==> src/rtl/chip8_sprite_drawer_pkg.sv <==
// Shared constants and FSM state type for the CHIP-8 sprite drawer and its video port.
package chip8_sprite_drawer_pkg;

  localparam logic VIDEO_MEM_TYPE_RAM  = 1'b0;
  localparam logic VIDEO_MEM_TYPE_VRAM = 1'b1;
  localparam int unsigned VIDEO_MEM_TYPE_COUNT = 2;

  localparam int unsigned SCREEN_W       = 64;
  localparam int unsigned SCREEN_H       = 32;
  localparam int unsigned VRAM_ROW_BYTES = 8;

  typedef enum logic [3:0] {
    StIdle,
    StSprRq,
    StSprWt,
    StLRq,
    StLWt,
    StLWr,
    StRRq,
    StRWt,
    StRWr,
    StNext,
    StDone
  } spr_state_e;

endpackage

==> src/rtl/chip8_sprite_drawer_if.sv <==
// Video port between the sprite drawer (master) and the chip8 memory (slave).
interface chip8_sprite_drawer_if;
  logic [15:0] video_addr_out;
  logic        video_we_out;
  logic        video_valid_out;
  logic [15:0] video_data_out;
  logic        video_type_out;
  logic        video_ready_in;
  logic        video_valid_in;
  logic [15:0] data_in;

  modport master (
    output video_addr_out, video_we_out, video_valid_out, video_data_out, video_type_out,
    input  video_ready_in, video_valid_in, data_in
  );

  modport slave (
    input  video_addr_out, video_we_out, video_valid_out, video_data_out, video_type_out,
    output video_ready_in, video_valid_in, data_in
  );
endinterface

==> src/rtl/chip8_sprite_drawer.sv <==
// CHIP-8 DXYN engine: fetches sprite rows from RAM and XORs them into the 64x32 VRAM,
// one memory request in flight at a time.
module chip8_sprite_drawer
  import chip8_sprite_drawer_pkg::*;
#(
  parameter bit CLIP = 1'b1
) (
  input  logic        clk_in,
  input  logic        rst_in,
  input  logic        start_in,
  input  logic [7:0]  x_in,
  input  logic [7:0]  y_in,
  input  logic [3:0]  n_in,
  input  logic [11:0] i_addr_in,
  output logic        busy_out,
  output logic        done_out,
  output logic        collision_out,
  chip8_sprite_drawer_if.master vid
);

  spr_state_e  state_q, state_d;
  logic [5:0]  x_q, x_d;
  logic [4:0]  y_q, y_d;
  logic [3:0]  n_q, n_d;
  logic [11:0] i_q, i_d;
  logic [3:0]  r_q, r_d;
  logic [7:0]  spr_q, spr_d;
  logic [7:0]  old_q, old_d;
  logic        coll_q, coll_d;

  logic [5:0]  y_sum;
  logic [4:0]  ya;
  logic [2:0]  xb, xo;
  logic [15:0] shifted;
  logic [7:0]  l_byte, r_byte;
  logic [7:0]  left_addr, right_addr;
  logic [11:0] spr_addr;
  logic [3:0]  r_inc;
  logic        has_right, next_clip;

  always_comb begin
    y_sum      = {1'b0, y_q} + {2'b00, r_q};
    ya         = y_sum[4:0];
    xb         = x_q[5:3];
    xo         = x_q[2:0];
    shifted    = {spr_q, 8'h00} >> xo;
    l_byte     = shifted[15:8];
    r_byte     = shifted[7:0];
    left_addr  = {ya, xb};
    // 3-bit column wrap lands on byte 0 of the same row when unclipped.
    right_addr = {ya, xb + 3'd1};
    spr_addr   = i_q + {8'h00, r_q};
    r_inc      = r_q + 4'd1;
    has_right  = (xo != 3'd0) && !(CLIP && (xb == 3'd7));
    next_clip  = CLIP && (({1'b0, y_q} + {2'b00, r_inc}) >= 6'(SCREEN_H));
  end

  always_comb begin
    state_d = state_q;
    x_d     = x_q;
    y_d     = y_q;
    n_d     = n_q;
    i_d     = i_q;
    r_d     = r_q;
    spr_d   = spr_q;
    old_d   = old_q;
    coll_d  = coll_q;

    vid.video_valid_out = 1'b0;
    vid.video_we_out    = 1'b0;
    vid.video_addr_out  = 16'h0000;
    vid.video_data_out  = 16'h0000;
    vid.video_type_out  = VIDEO_MEM_TYPE_RAM;

    unique case (state_q)
      StIdle: begin
        if (start_in) begin
          x_d     = x_in[5:0];
          y_d     = y_in[4:0];
          n_d     = n_in;
          i_d     = i_addr_in;
          r_d     = 4'd0;
          coll_d  = 1'b0;
          state_d = (n_in == 4'd0) ? StDone : StSprRq;
        end
      end
      StSprRq: begin
        vid.video_valid_out = 1'b1;
        vid.video_addr_out  = {4'h0, spr_addr};
        if (vid.video_ready_in) state_d = StSprWt;
      end
      StSprWt: begin
        if (vid.video_valid_in) begin
          spr_d   = vid.data_in[7:0];
          state_d = StLRq;
        end
      end
      StLRq: begin
        vid.video_valid_out = 1'b1;
        vid.video_type_out  = VIDEO_MEM_TYPE_VRAM;
        vid.video_addr_out  = {8'h00, left_addr};
        if (vid.video_ready_in) state_d = StLWt;
      end
      StLWt: begin
        if (vid.video_valid_in) begin
          old_d   = vid.data_in[7:0];
          state_d = StLWr;
        end
      end
      StLWr: begin
        vid.video_valid_out = 1'b1;
        vid.video_we_out    = 1'b1;
        vid.video_type_out  = VIDEO_MEM_TYPE_VRAM;
        vid.video_addr_out  = {8'h00, left_addr};
        vid.video_data_out  = {8'h00, old_q ^ l_byte};
        if (vid.video_ready_in) begin
          coll_d  = coll_q | (|(old_q & l_byte));
          state_d = has_right ? StRRq : StNext;
        end
      end
      StRRq: begin
        vid.video_valid_out = 1'b1;
        vid.video_type_out  = VIDEO_MEM_TYPE_VRAM;
        vid.video_addr_out  = {8'h00, right_addr};
        if (vid.video_ready_in) state_d = StRWt;
      end
      StRWt: begin
        if (vid.video_valid_in) begin
          old_d   = vid.data_in[7:0];
          state_d = StRWr;
        end
      end
      StRWr: begin
        vid.video_valid_out = 1'b1;
        vid.video_we_out    = 1'b1;
        vid.video_type_out  = VIDEO_MEM_TYPE_VRAM;
        vid.video_addr_out  = {8'h00, right_addr};
        vid.video_data_out  = {8'h00, old_q ^ r_byte};
        if (vid.video_ready_in) begin
          coll_d  = coll_q | (|(old_q & r_byte));
          state_d = StNext;
        end
      end
      StNext: begin
        r_d     = r_inc;
        state_d = ((r_inc == n_q) || next_clip) ? StDone : StSprRq;
      end
      StDone:  state_d = StIdle;
      default: state_d = StIdle;
    endcase
  end

  always_ff @(posedge clk_in) begin
    if (rst_in) begin
      state_q <= StIdle;
      x_q     <= '0;
      y_q     <= '0;
      n_q     <= '0;
      i_q     <= '0;
      r_q     <= '0;
      spr_q   <= '0;
      old_q   <= '0;
      coll_q  <= 1'b0;
    end else begin
      state_q <= state_d;
      x_q     <= x_d;
      y_q     <= y_d;
      n_q     <= n_d;
      i_q     <= i_d;
      r_q     <= r_d;
      spr_q   <= spr_d;
      old_q   <= old_d;
      coll_q  <= coll_d;
    end
  end

  assign busy_out      = (state_q != StIdle) && (state_q != StDone);
  assign done_out      = (state_q == StDone);
  assign collision_out = coll_q;

endmodule

==> src/flat_wrapper.sv <==
// flat-port wrapper written by rule: the top's interface ports become plain ports
module chip8_sprite_drawer_flat import chip8_sprite_drawer_pkg::*;
#(
  parameter bit CLIP = 1'b1
)
  (clk_in, rst_in, start_in, x_in, y_in, n_in, i_addr_in, busy_out, done_out, collision_out, vid_video_addr_out, vid_video_we_out, vid_video_valid_out, vid_video_data_out, vid_video_type_out, vid_video_ready_in, vid_video_valid_in, vid_data_in);
  chip8_sprite_drawer_if vid_i ();
  input  logic clk_in;
  input  logic rst_in;
  input  logic start_in;
  input  logic [7:0] x_in;
  input  logic [7:0] y_in;
  input  logic [3:0] n_in;
  input  logic [11:0] i_addr_in;
  output logic busy_out;
  output logic done_out;
  output logic collision_out;
  output wire logic [$bits(vid_i.video_addr_out)-1:0] vid_video_addr_out;
  output wire logic [$bits(vid_i.video_we_out)-1:0] vid_video_we_out;
  output wire logic [$bits(vid_i.video_valid_out)-1:0] vid_video_valid_out;
  output wire logic [$bits(vid_i.video_data_out)-1:0] vid_video_data_out;
  output wire logic [$bits(vid_i.video_type_out)-1:0] vid_video_type_out;
  input wire logic [$bits(vid_i.video_ready_in)-1:0] vid_video_ready_in;
  input wire logic [$bits(vid_i.video_valid_in)-1:0] vid_video_valid_in;
  input wire logic [$bits(vid_i.data_in)-1:0] vid_data_in;
  assign vid_video_addr_out = vid_i.video_addr_out;
  assign vid_video_we_out = vid_i.video_we_out;
  assign vid_video_valid_out = vid_i.video_valid_out;
  assign vid_video_data_out = vid_i.video_data_out;
  assign vid_video_type_out = vid_i.video_type_out;
  assign vid_i.video_ready_in = vid_video_ready_in;
  assign vid_i.video_valid_in = vid_video_valid_in;
  assign vid_i.data_in = vid_data_in;
  chip8_sprite_drawer #(.CLIP(CLIP)) u_core (.clk_in(clk_in), .rst_in(rst_in), .start_in(start_in), .x_in(x_in), .y_in(y_in), .n_in(n_in), .i_addr_in(i_addr_in), .busy_out(busy_out), .done_out(done_out), .collision_out(collision_out), .vid(vid_i));
endmodule
==> config.mk <==
export PLATFORM = ihp-sg13g2
export DESIGN_NAME = chip8_sprite_drawer_flat
export DESIGN_NICKNAME = d
export VERILOG_FILES = /design/src/rtl/chip8_sprite_drawer_pkg.sv /design/src/rtl/chip8_sprite_drawer_if.sv /design/src/rtl/chip8_sprite_drawer.sv /design/src/flat_wrapper.sv
export SDC_FILE = /design/constraint.sdc
export NUM_CORES = 1
export LEC_CHECK = 0
export BUFFER_PORTS_ARGS = -buffer_cell sg13g2_buf_2
export CAP_MARGIN = 20
export CORE_UTILIZATION = 40
export DETAILED_ROUTE_END_ITERATION = 10
export HOLD_SLACK_MARGIN = 0.1
export PLACE_DENSITY = 0.64
export RECOVER_POWER = 25
export SLEW_MARGIN = 20
export SYNTH_ARGS = -nofsm -noshare
export SYNTH_HDL_FRONTEND = slang
export SYNTH_SLANG_ARGS = --single-unit
==> constraint.sdc <==
create_clock -name clk_in -period 3 [get_ports clk_in]
set_input_delay 0.15 -clock clk_in [delete_from_list [all_inputs] [get_ports clk_in]]
set_output_delay 0.15 -clock clk_in [all_outputs]
set_load 0.03 [all_outputs]
==> flow_summary.json, run 1 <==
{
  "syn_inst": 545,
  "ys_seq_elements": 52,
  "fmax_mhz": 551.4,
  "grt_util_metal3": 0.1259,
  "ios": 91,
  "synthToLayoutAreaGrowth_pct": 20.96,
  "fin_crit_ns": 1.814,
  "dpl.hpwl_mm": 12.45,
  "die_area_um2": 29380,
  "overflow": 0,
  "crit_path_end_kind": "primary output",
  "critPathKind": "reg -> out",
  "fin_crit_sh": 0.6046,
  "hp-start": "x_in[1]",
  "synth.distinct_cells": 36,
  "ctsHoldBuffers": 38,
  "ys_warn_count": 1,
  "ys.flop_type": "dfrbpq_1",
  "grt-busiest-layer": "Metal2",
  "grt_use_total": 0.07598,
  "drc": 0,
  "timing_hold_violations_final": 0,
  "finalSetupViolations": 0,
  "cp_slowest_cell": "dfrbpq_1",
  "initial_core_util": 0.4142,
  "metal2_usage": 0.1815,
  "ant_nets": 0,
  "vias": 4024,
  "drv_cap": 0,
  "die_w_um": 171.4,
  "core_um2": 17970,
  "dr_wl_metal3_mm": 7.404,
  "gp_congestion": 0.5223,
  "dr_wl_metal4_um": 554,
  "worst_ir_drop_vdd_mv": 5.009,
  "layout_setup_ws_ns": 1.186,
  "critPathMaxFanout": 8,
  "nFillCells": 1100,
  "grt_setup_unrepaired": "false",
  "worst_hold_path.num_cells": 3,
  "ys_seq_area_frac": 0.3422,
  "min_path_type": "in -> reg",
  "dp.cells": 655,
  "synthTopCellsByArea": "dfrbpq_1, nand2_1, mux2_1, a21oi_1, nor2_1",
  "r2r_slack_ns": 1.24,
  "power_density_nw_per_um2": 252.6,
  "yosys.area.top_type": "dfrbpq_1",
  "drive_gt1_frac": 0.1089,
  "synth_top_area_share": 0.3422,
  "syn-cell-area_um2": 7444,
  "tns_ns": 0,
  "diodes": 0,
  "grtUsagemetal4": 0.002019,
  "synth.most_common_cell": "nand2_1",
  "slowest_delay_ns": 0.25,
  "crit_top_cell": "nor4_1",
  "tap_cells": 0,
  "drt_wl_total_mm": 15.92,
  "max-slew-margin-rel": 0.8524,
  "cts_setup_buffers": 0,
  "drv_fanout": 0,
  "drt-metal2-wl_mm": 7.963,
  "cts_max_level": 3,
  "numCtsBuffers": 9,
  "viasPerCell": 5.692,
  "cts-resized-gates": 0,
  "p_leak_uw": 0.5948,
  "crit_chain": "a22oi_1 > nor4_1 > nor4_2 > buf_1 > nor4_1 > xnor2_1 > nor2_1 > buf_2",
  "syn_area_per_cell_um2": 13.66,
  "drtPass1Iterations": 4,
  "synthTopCellsByCount": "nand2_1, a21oi_1, dfrbpq_1, nor2_1, mux2_1",
  "cp.arrival_ns": 1.66,
  "die_h_um": 171.4,
  "wl_per_cell_um": 22.52,
  "fin_nets": 758,
  "worstMarginPinSlew_ns": 0.3700,
  "cts_buffer_depth": 2,
  "whs_endpoint": "u_core.x_q[1]",
  "outcome": "finished, final reports clean",
  "pre_cts_ws_ns": 1.467,
  "cts_tree": "done",
  "antenna_found_initial": 0,
  "crit_path_start_kind": "flip-flop",
  "slew_viol_final": 0,
  "skew_ns": 0.01319,
  "final_cell_count_no_fill": 707,
  "r2r-end": "u_core.x_q[3]",
  "reg2reg_depth": 7,
  "grt_pass1_wl_mm": 25.81,
  "cp_data_required_time_ns": 2.85,
  "utilization": 0.5011,
  "root_buffer": "buf_4",
  "drt_iter0_drc": 213,
  "grt_max_degree": 9,
  "grt_pass1_vias": 4258,
  "io_buffers": 65,
  "clkSinkCount": 52,
  "hold_slack_ns": 0.1125,
  "rr_startpoint": "u_core.state_q[1]",
  "clkSlewWorstSetupHoldPaths_ns": 0.05,
  "insertion_delay_ns": 0.24,
  "num_rows": 35
}
-- metrics by stage --
step	power (uW)	area, um2
floorplan	1805	7894
global placement	1965	8232
detailed placement	1977	8232
CTS	2294	9005
global route	2420	9005
finish	2275	9005
-- flip-flops by register name, summed over array words and instances (netlist names) --
name and cells:
u_core.i_q 12, u_core.state_q 4, u_core.r_q 4, u_core.y_q 5, u_core.n_q 4, u_core.spr_q 8
u_core.old_q 8, u_core.collision_out 1, u_core.x_q 6
-- worst max-delay path: cells and delay by family (launching register included) --
| family | cells | cell delay, ns |
|---|---|---|
| AO/OA/AOI/OAI | 1 | 0.18 |
| XOR/XNOR | 1 | 0.13 |
| buffers and inverters | 2 | 0.27 |
| flip-flops | 1 | 0.25 |
| AND/OR/NAND/NOR | 4 | 0.60 |
-- worst max path at each step --
stage                 startpoint                      to  slack [ns]  cells after the start
6_report           u_core.r_q[0]  vid_video_addr_out[11]        1.19                      8
4_1_cts            u_core.r_q[0]  vid_video_addr_out[11]        1.18                      8
2_1_floorplan  u_core.state_q[2]       u_core.state_q[2]        1.64                      9
3_5_place_dp   u_core.state_q[1]           u_core.i_q[6]        1.47                      7
3_3_place_gp   u_core.state_q[1]           u_core.i_q[3]        1.46                      7
5_1_grt            u_core.r_q[0]  vid_video_addr_out[10]        0.99                      8
-- where the power goes --
part / switching (uW) / internal, uW
sequential: 76.6 / 1070
clock: 162 / 115
combinational: 503 / 350
-- layout make-up --
class | instances | area [um2] | area share
Inverter | 15 | 81.65 | 0.009067
Timing Repair Buffer | 141 | 1490 | 0.1654
Clock inverter | 4 | 21.77 | 0.002418
Sequential cell | 52 | 2547 | 0.2829
Multi-Input combinational cell | 422 | 4269 | 0.4741
Tie cell | 64 | 464.5 | 0.05158
Clock buffer | 9 | 130.6 | 0.01451
-- kinds of logic after synthesis --
logic type / synth area share
xor gates and xnor gates: 0.06435
DFF: 0.3422
AOI/OAI and AO/OA: 0.1547
other: 0.001950
muxes: 0.08068
buffers and inverters: 0.08092
and+or+nand+nor: 0.2752
-- layer usage --
layer,up-vias,part of all wire
Metal1,2136,-
Metal2,1792,0.50
Metal3,96,0.47
Metal4,0,0.035
Metal5,-,0
-- cells in the final DEF, fill, tap and decap left out, types with 2 or more instances in the layout --
master	count
xnor2_1	21
nand2_1	89
a221oi_1	9
nand2b_1	11
a21oi_1	57
a21o_1	6
a22oi_1	16
o21ai_1	28
nor2_1	48
or2_1	4
nor3_1	10
xor2_1	12
nand2_2	2
dlygate4sd3_1	39
mux2_1	31
buf_4	9
nor4_1	7
nand4_1	8
and4_1	2
nor2b_1	24
nor2_2	2
buf_2	62
buf_1	40
tielo	12
nand3b_1	3
and2_1	12
nand3_1	10
or3_1	3
dfrbpq_1	52
inv_1	19
and3_1	3
tiehi	52
Power figures use the tool's default switching activity.
==> inputs of run 2 (changes only) <==
ABC_AREA = 1   (was default)
PLACE_DENSITY = 0.65   (was 0.64)
clock period = 1.9 ns   (was 3 ns; I/O delays follow)
==> run 2 against run 1 <==
Compared with the run above: core utilization increased by 1.7 points; flip-flop and latch count is the same; sequential power grew 76%; clock power grew 54%; critical endpoint unchanged; largest cell class unchanged.
==> flow_summary.json, run 2 <==
{
  "numCtsBuffers": 9,
  "whs_endpoint": "u_core.spr_q[3]",
  "cts_max_level": 3,
  "reg2reg_depth": 11,
  "nFillCells": 975,
  "core_um2": 15930,
  "wl_per_cell_um": 20.13,
  "ys.flop_type": "dfrbpq_1",
  "layout_common_cells": "o21ai_1, inv_1, a21oi_1, nand2_1, buf_2",
  "r2r-end": "u_core.collision_out",
  "synth.most_common_cell": "o21ai_1",
  "skew_ns": 0.003749,
  "dpl.hpwl_mm": 11.24,
  "fin_crit_ns": 1.738,
  "stdcell_area_um2": 8254,
  "vias": 3701,
  "r2r_slack_ns": 0.41,
  "synthToLayoutAreaGrowth_pct": 25.46,
  "clkSinkCount": 52,
  "fin_crit_sh": 0.9145,
  "worst_ir_drop_vdd_mv": 9.400,
  "cp_num_buf_inv": 2,
  "diodes": 0,
  "drt_iter0_drc": 218,
  "hold_slack_ns": 0.1825,
  "drtPass1Iterations": 4,
  "cp.arrival_ns": 1.64,
  "fmax_mhz": 575.5,
  "grt_util_metal3": 0.1047,
  "layout_commonest_cell": "o21ai_1",
  "crit_path_start_kind": "flip-flop",
  "insertion_delay_ns": 0.24,
  "layout_setup_ws_ns": 0.1625,
  "antenna_found_initial": 0,
  "dp.cells": 645,
  "clkSlewWorstSetupHoldPaths_ns": 0.05,
  "max-slew-margin-rel": 0.8926,
  "finalSetupViolations": 0,
  "ys_warn_count": 1,
  "p_leak_uw": 0.5117,
  "grt-busiest-layer": "Metal2",
  "cp_slowest_cell": "dfrbpq_2",
  "timing_hold_violations_final": 0,
  "metal2_usage": 0.1986,
  "die_area_um2": 26650,
  "rr_startpoint": "u_core.x_q[0]",
  "cts_tree": "done",
  "hp-start": "vid_video_valid_in",
  "slew_viol_final": 0,
  "crit_chain": "nor2_1 > o21ai_1 > nand2_2 > nand2_2 > nand2_2 > nand2_2 > nand4_1 > buf_4 > nor3_2 > nand3_1 > nand2b_2 > nor2b_2 > buf_2",
  "ant_nets": 0,
  "cts_buffer_depth": 2,
  "crit_path_end_kind": "primary output",
  "final_cell_count_no_fill": 695,
  "worstMarginPinSlew_ns": 0.2694,
  "reg.largest.list": "u_core.i_q (12), u_core.old_q (8), u_core.spr_q (8)",
  "pre_cts_ws_ns": 0.3144,
  "io_buffers": 65,
  "worst_hold_path.num_cells": 3,
  "ys_seq_elements": 52,
  "slowest_delay_ns": 0.24,
  "critPathKind": "reg -> out",
  "syn_area_per_cell_um2": 12.56,
  "gp_congestion": 0.5122,
  "syn_inst": 524,
  "drive_gt1_frac": 0.1252,
  "yosys.area.top_type": "dfrbpq_1",
  "drv_fanout": 0,
  "synth.distinct_cells": 34,
  "fin_nets": 746,
  "cpLargestDelayFamily": "simple AND/OR/NAND/NOR gates",
  "synth_top_area_share": 0.3872,
  "overflow": 0,
  "outcome": "finished, final reports clean",
  "place_area_um2": 7493,
  "critPathMaxFanout": 8,
  "grt_use_total": 0.07324,
  "synthTopCellsByArea": "dfrbpq_1, o21ai_1, a21oi_1, nand2_1, inv_1",
  "drv_cap": 0,
  "die_h_um": 163.2,
  "tap_cells": 0,
  "num_rows": 33,
  "viasPerCell": 5.325,
  "crit_top_cell": "nand2_2",
  "synthTopCellsByCount": "o21ai_1, a21oi_1, inv_1, nand2_1, dfrbpq_1",
  "grtUsagemetal4": 0.0005171,
  "registers.top_by_ff_count": "u_core.i_q",
  "grt_pass1_vias": 3655,
  "ios": 91,
  "min_path_type": "in -> reg",
  "grt_max_degree": 9,
  "initial_core_util": 0.4131,
  "grt_pass1_wl_mm": 22.26,
  "drt_wl_total_mm": 13.99,
  "largest_reg_flops": 12,
  "syn-cell-area_um2": 6579,
  "cp_data_required_time_ns": 1.80,
  "die_w_um": 163.2,
  "drc": 0,
  "power_density_nw_per_um2": 497.7,
  "root_buffer": "buf_4",
  "ys_seq_area_frac": 0.3872
}
==> run 2: cell types whose count changed after synthesis, sizes merged, moves of 13 or more <==
cell | before | now
inv | 15 | 71
o21ai | 28 | 74
mux2 | 31 | 2
nor2b | 25 | 3
nand2 | 91 | 73
buf | 54 | 38
a21oi | 57 | 72
nand3 | 10 | 23
==> run 2: routing by layer <==
metal / up-vias / wire [um]
Metal5: - / 0
Metal4: 0 / 534
Metal3: 75 / 5607
Metal2: 1610 / 7850
Metal1: 2016 / -
==> run 2: report_power, final <==
part,total (uW),internal [uW],switching [uW]
logic,1670,591,1080
clock network,429,181,247
registers,2010,1860,150
==> run 2: final cells by class <==
class / instances / area, um2 / area share
clock buffer: 9 / 130.6 / 0.01583
clock inverter: 4 / 21.77 / 0.002638
inverter: 71 / 390.1 / 0.04726
multi-input combinational: 361 / 3277 / 0.3970
sequential: 52 / 2551 / 0.3091
tie: 64 / 464.5 / 0.05628
timing repair buffer: 134 / 1419 / 0.1719
==> run 2: how the worst max path moves through the flow <==
stage / start / slack, ns / depth (start not counted) / endpoint
after floorplan: u_core.r_q[0] / 0.40 / 11 / vid_video_addr_out[9]
after global placement: u_core.r_q[1] / 0.37 / 12 / vid_video_addr_out[11]
after detailed placement: u_core.r_q[1] / 0.31 / 12 / vid_video_addr_out[11]
after CTS: u_core.r_q[1] / 0.03 / 12 / vid_video_addr_out[11]
after global routing: u_core.r_q[1] / -0.005 / 13 / vid_video_addr_out[11]
final: u_core.r_q[1] / 0.16 / 13 / vid_video_addr_out[11]
==> run 2: tightest hold or removal path: cells and delay by family <==
kind / cells / cell delay, ns
buf+inv: 1 / 0.07
compound gates: 1 / 0.09
simple gates: 1 / 0.13
==> run 2: cells by family after synthesis <==
family / share of synthesized area
and+or+nand+nor: 0.2330
AOI/OAI and AO/OA: 0.2165
buffers and inverters: 0.1136
DFF: 0.3872
xor gates and xnor gates: 0.04192
muxes: 0.005516
other: 0.002206
==> run 2: repair_timing <==
action                     in CTS  in global routing
hold buffers                   36                  0
setup endpoints to repair       0                  9
setup buffers                   0                  1
gates resized for setup         0                  5
hold endpoints to repair       44                  0
==> run 2: per-stage QoR <==
step / power, uW / utilization / TNS (ns)
3_3_place_gp: 3621 / 0.4705 / 0
3_5_place_dp: 3653 / 0.4705 / 0
5_1_grt: 4409 / 0.5182 / -0.005458
4_1_cts: 4128 / 0.5170 / 0
6_report: 4108 / 0.5182 / 0
2_1_floorplan: 3181 / - / 0
==> inputs of run 3 (changes only) <==
==> constraint.sdc (replaced) <==
create_clock -name clk_in -period 1.9 [get_ports clk_in]
set_input_delay 0.285 -clock clk_in [delete_from_list [all_inputs] [get_ports clk_in]]
set_output_delay 0.285 -clock clk_in [all_outputs]
set_load 0.03 [all_outputs]
==> run 3 against run 2 <==
Compared with the run above: the flow now finishes with violations (setup timing); clock skew rose by 0.00087 ns; final cell count fell by 3.3%; hold slack improved by 0.023 ns; critical endpoint unchanged; sequential share of layout area rose by 1.7 points; fmax fell by 9.7%; core utilization fell by 2.6 points; global-route usage fell by 0.14 points; die area did not move; register-to-register slack got worse by 0.07 ns; setup slack got worse by 0.19 ns; clock power barely moved; largest cell class unchanged.
==> flow_summary.json, run 3 (synthesized netlist as in run 2, its figures left out) <==
{
  "registers.top_by_ff_count": "u_core.i_q",
  "cp_data_required_time_ns": 1.62,
  "ctsHoldBuffers": 0,
  "drv_fanout": 0,
  "clkSinkCount": 52,
  "fin_nets": 723,
  "nFillCells": 1010,
  "die_h_um": 163.2,
  "crit_path_end_kind": "primary output",
  "drt_iter0_drc": 253,
  "grt_setup_unrepaired": "true",
  "ios": 91,
  "initial_core_util": 0.4131,
  "drc": 0,
  "critPathMaxFanout": 4,
  "fin_crit_sh": 1.013,
  "hold_slack_ns": 0.2050,
  "min_path_type": "in -> reg",
  "grt_pass1_vias": 3515,
  "finalSetupViolations": 1,
  "worst_ir_drop_vdd_mv": 7.034,
  "drv_cap": 0,
  "outcome": "finished with violations",
  "slew_viol_final": 0,
  "layout_commonest_cell": "o21ai_1",
  "drtPass1Iterations": 4,
  "overflow": 0,
  "fmax_mhz": 519.8,
  "worstMarginPinSlew_ns": 0.3211,
  "layout_setup_ws_ns": -0.02397,
  "cts_tree": "done",
  "max-slew-margin-rel": 0.8719,
  "ant_nets": 0,
  "regArea_um2": 2558,
  "power_density_nw_per_um2": 526.0,
  "grt_max_degree": 9,
  "antenna_found_initial": 0,
  "fin_crit_ns": 1.924,
  "p_leak_uw": 0.5253,
  "viasPerCell": 5.399,
  "core_um2": 15930,
  "die_area_um2": 26650,
  "cts_max_level": 3,
  "drive_gt1_frac": 0.1577,
  "cts_buffer_depth": 2,
  "timing_hold_violations_final": 0,
  "clkSlewWorstSetupHoldPaths_ns": 0.05,
  "skew_ns": 0.004623,
  "largest_reg_flops": 12,
  "die_w_um": 163.2,
  "root_buffer": "buf_4",
  "cp.arrival_ns": 1.64,
  "vias": 3628,
  "diodes": 0,
  "synthToLayoutAreaGrowth_pct": 19.28,
  "grt_pass1_wl_mm": 21.91,
  "multi_input_area_um2": 3320,
  "io_buffers": 65,
  "gp_congestion": 0.5084,
  "tap_cells": 0,
  "dpl.hpwl_mm": 11.48,
  "num_rows": 33,
  "critPathKind": "reg -> out",
  "violations": "setup timing",
  "hp-start": "i_addr_in[3]",
  "reg.largest.list": "u_core.i_q (12), u_core.old_q (8), u_core.spr_q (8)",
  "crit_path_start_kind": "flip-flop",
  "pre_cts_ws_ns": 0.1665,
  "numCtsBuffers": 9,
  "layout_common_cells": "o21ai_1, inv_1, a21oi_1, buf_2, nand2_1",
  "wl_per_cell_um": 21.05,
  "grt_use_total": 0.07189,
  "startpoint": "u_core.r_q[0]",
  "insertion_delay_ns": 0.24,
  "drt_wl_total_mm": 14.14,
  "rr_startpoint": "u_core.state_q[0]"
}
-- run 3: cell types whose count changed in the layout (fill, tap and decap cells not counted), moves of 3 or more --
cell	delta
dlygate4sd3_1	-36
dfrbpq_1	-4
buf_1	+8
dfrbpq_2	+4
nand2_1	-3
nand2_2	+3
-- run 3: worst paths after layout --
kind / to / slack [ns] / cells after the start
setup / recovery: vid_video_addr_out[11] / -0.02 / 13
hold / removal: u_core.i_q[3] / 0.21 / 3
setup reg to reg: u_core.i_q[4] / 0.34 / 8
hold reg to reg: u_core.collision_out / 0.31 / 2
-- run 3: metrics by stage --
stage	TNS (ns)	utilization	cells	power [uW]	cell area (um2)
floorplan	0	-	586	3181	7029
global placement	0	0.4712	646	3631	7504
detailed placement	0	0.4712	646	3669	7504
CTS	-0.02688	0.4817	660	4113	7671
global route	-0.5599	0.4927	672	4409	7847
finish	-0.02397	0.4927	672	4128	7847
-- run 3: area by class of cell --
type	instances	area share
Clock buffer	9	0.01665
Clock inverter	4	0.002775
Inverter	71	0.04994
Multi-Input combinational cell	361	0.4231
Sequential cell	52	0.3260
Tie cell	64	0.05919
Timing Repair Buffer	111	0.1223
-- run 3: per-layer routing --
metal	share of wire	wire length, um	vias to the layer above	global-route usage
Metal5	0.00014	2	-	0
Metal4	0.029	413	2	0
Metal3	0.40	5717	85	0.1026
Metal2	0.57	8010	1569	0.1956
Metal1	-	-	1972	-
-- run 3: worst max-delay path, stage by stage, from the launching register on --
cell and delay [ns]:
dfrbpq_2 0.20, nand2_2 0.06, o21ai_1 0.15, nand2_2 0.07, nand2_2 0.04, nand2_2 0.06
nand2_2 0.05, nand4_1 0.09, buf_2 0.12, nor3_2 0.14, nand3_1 0.15, nand2b_2 0.05
nor2b_2 0.12, buf_8 0.09
-- run 3: where the power goes --
group | switching [uW] | total, uW | internal [uW]
Clock | 250 | 432 | 181
Sequential | 153 | 2010 | 1860
Combinational | 1110 | 1680 | 576
-- run 3: repair_timing --
item,in CTS,in global routing
setup buffers,1,12
gates resized for setup,3,24
endpoints found under the setup margin,5,16
pin swaps,1,8
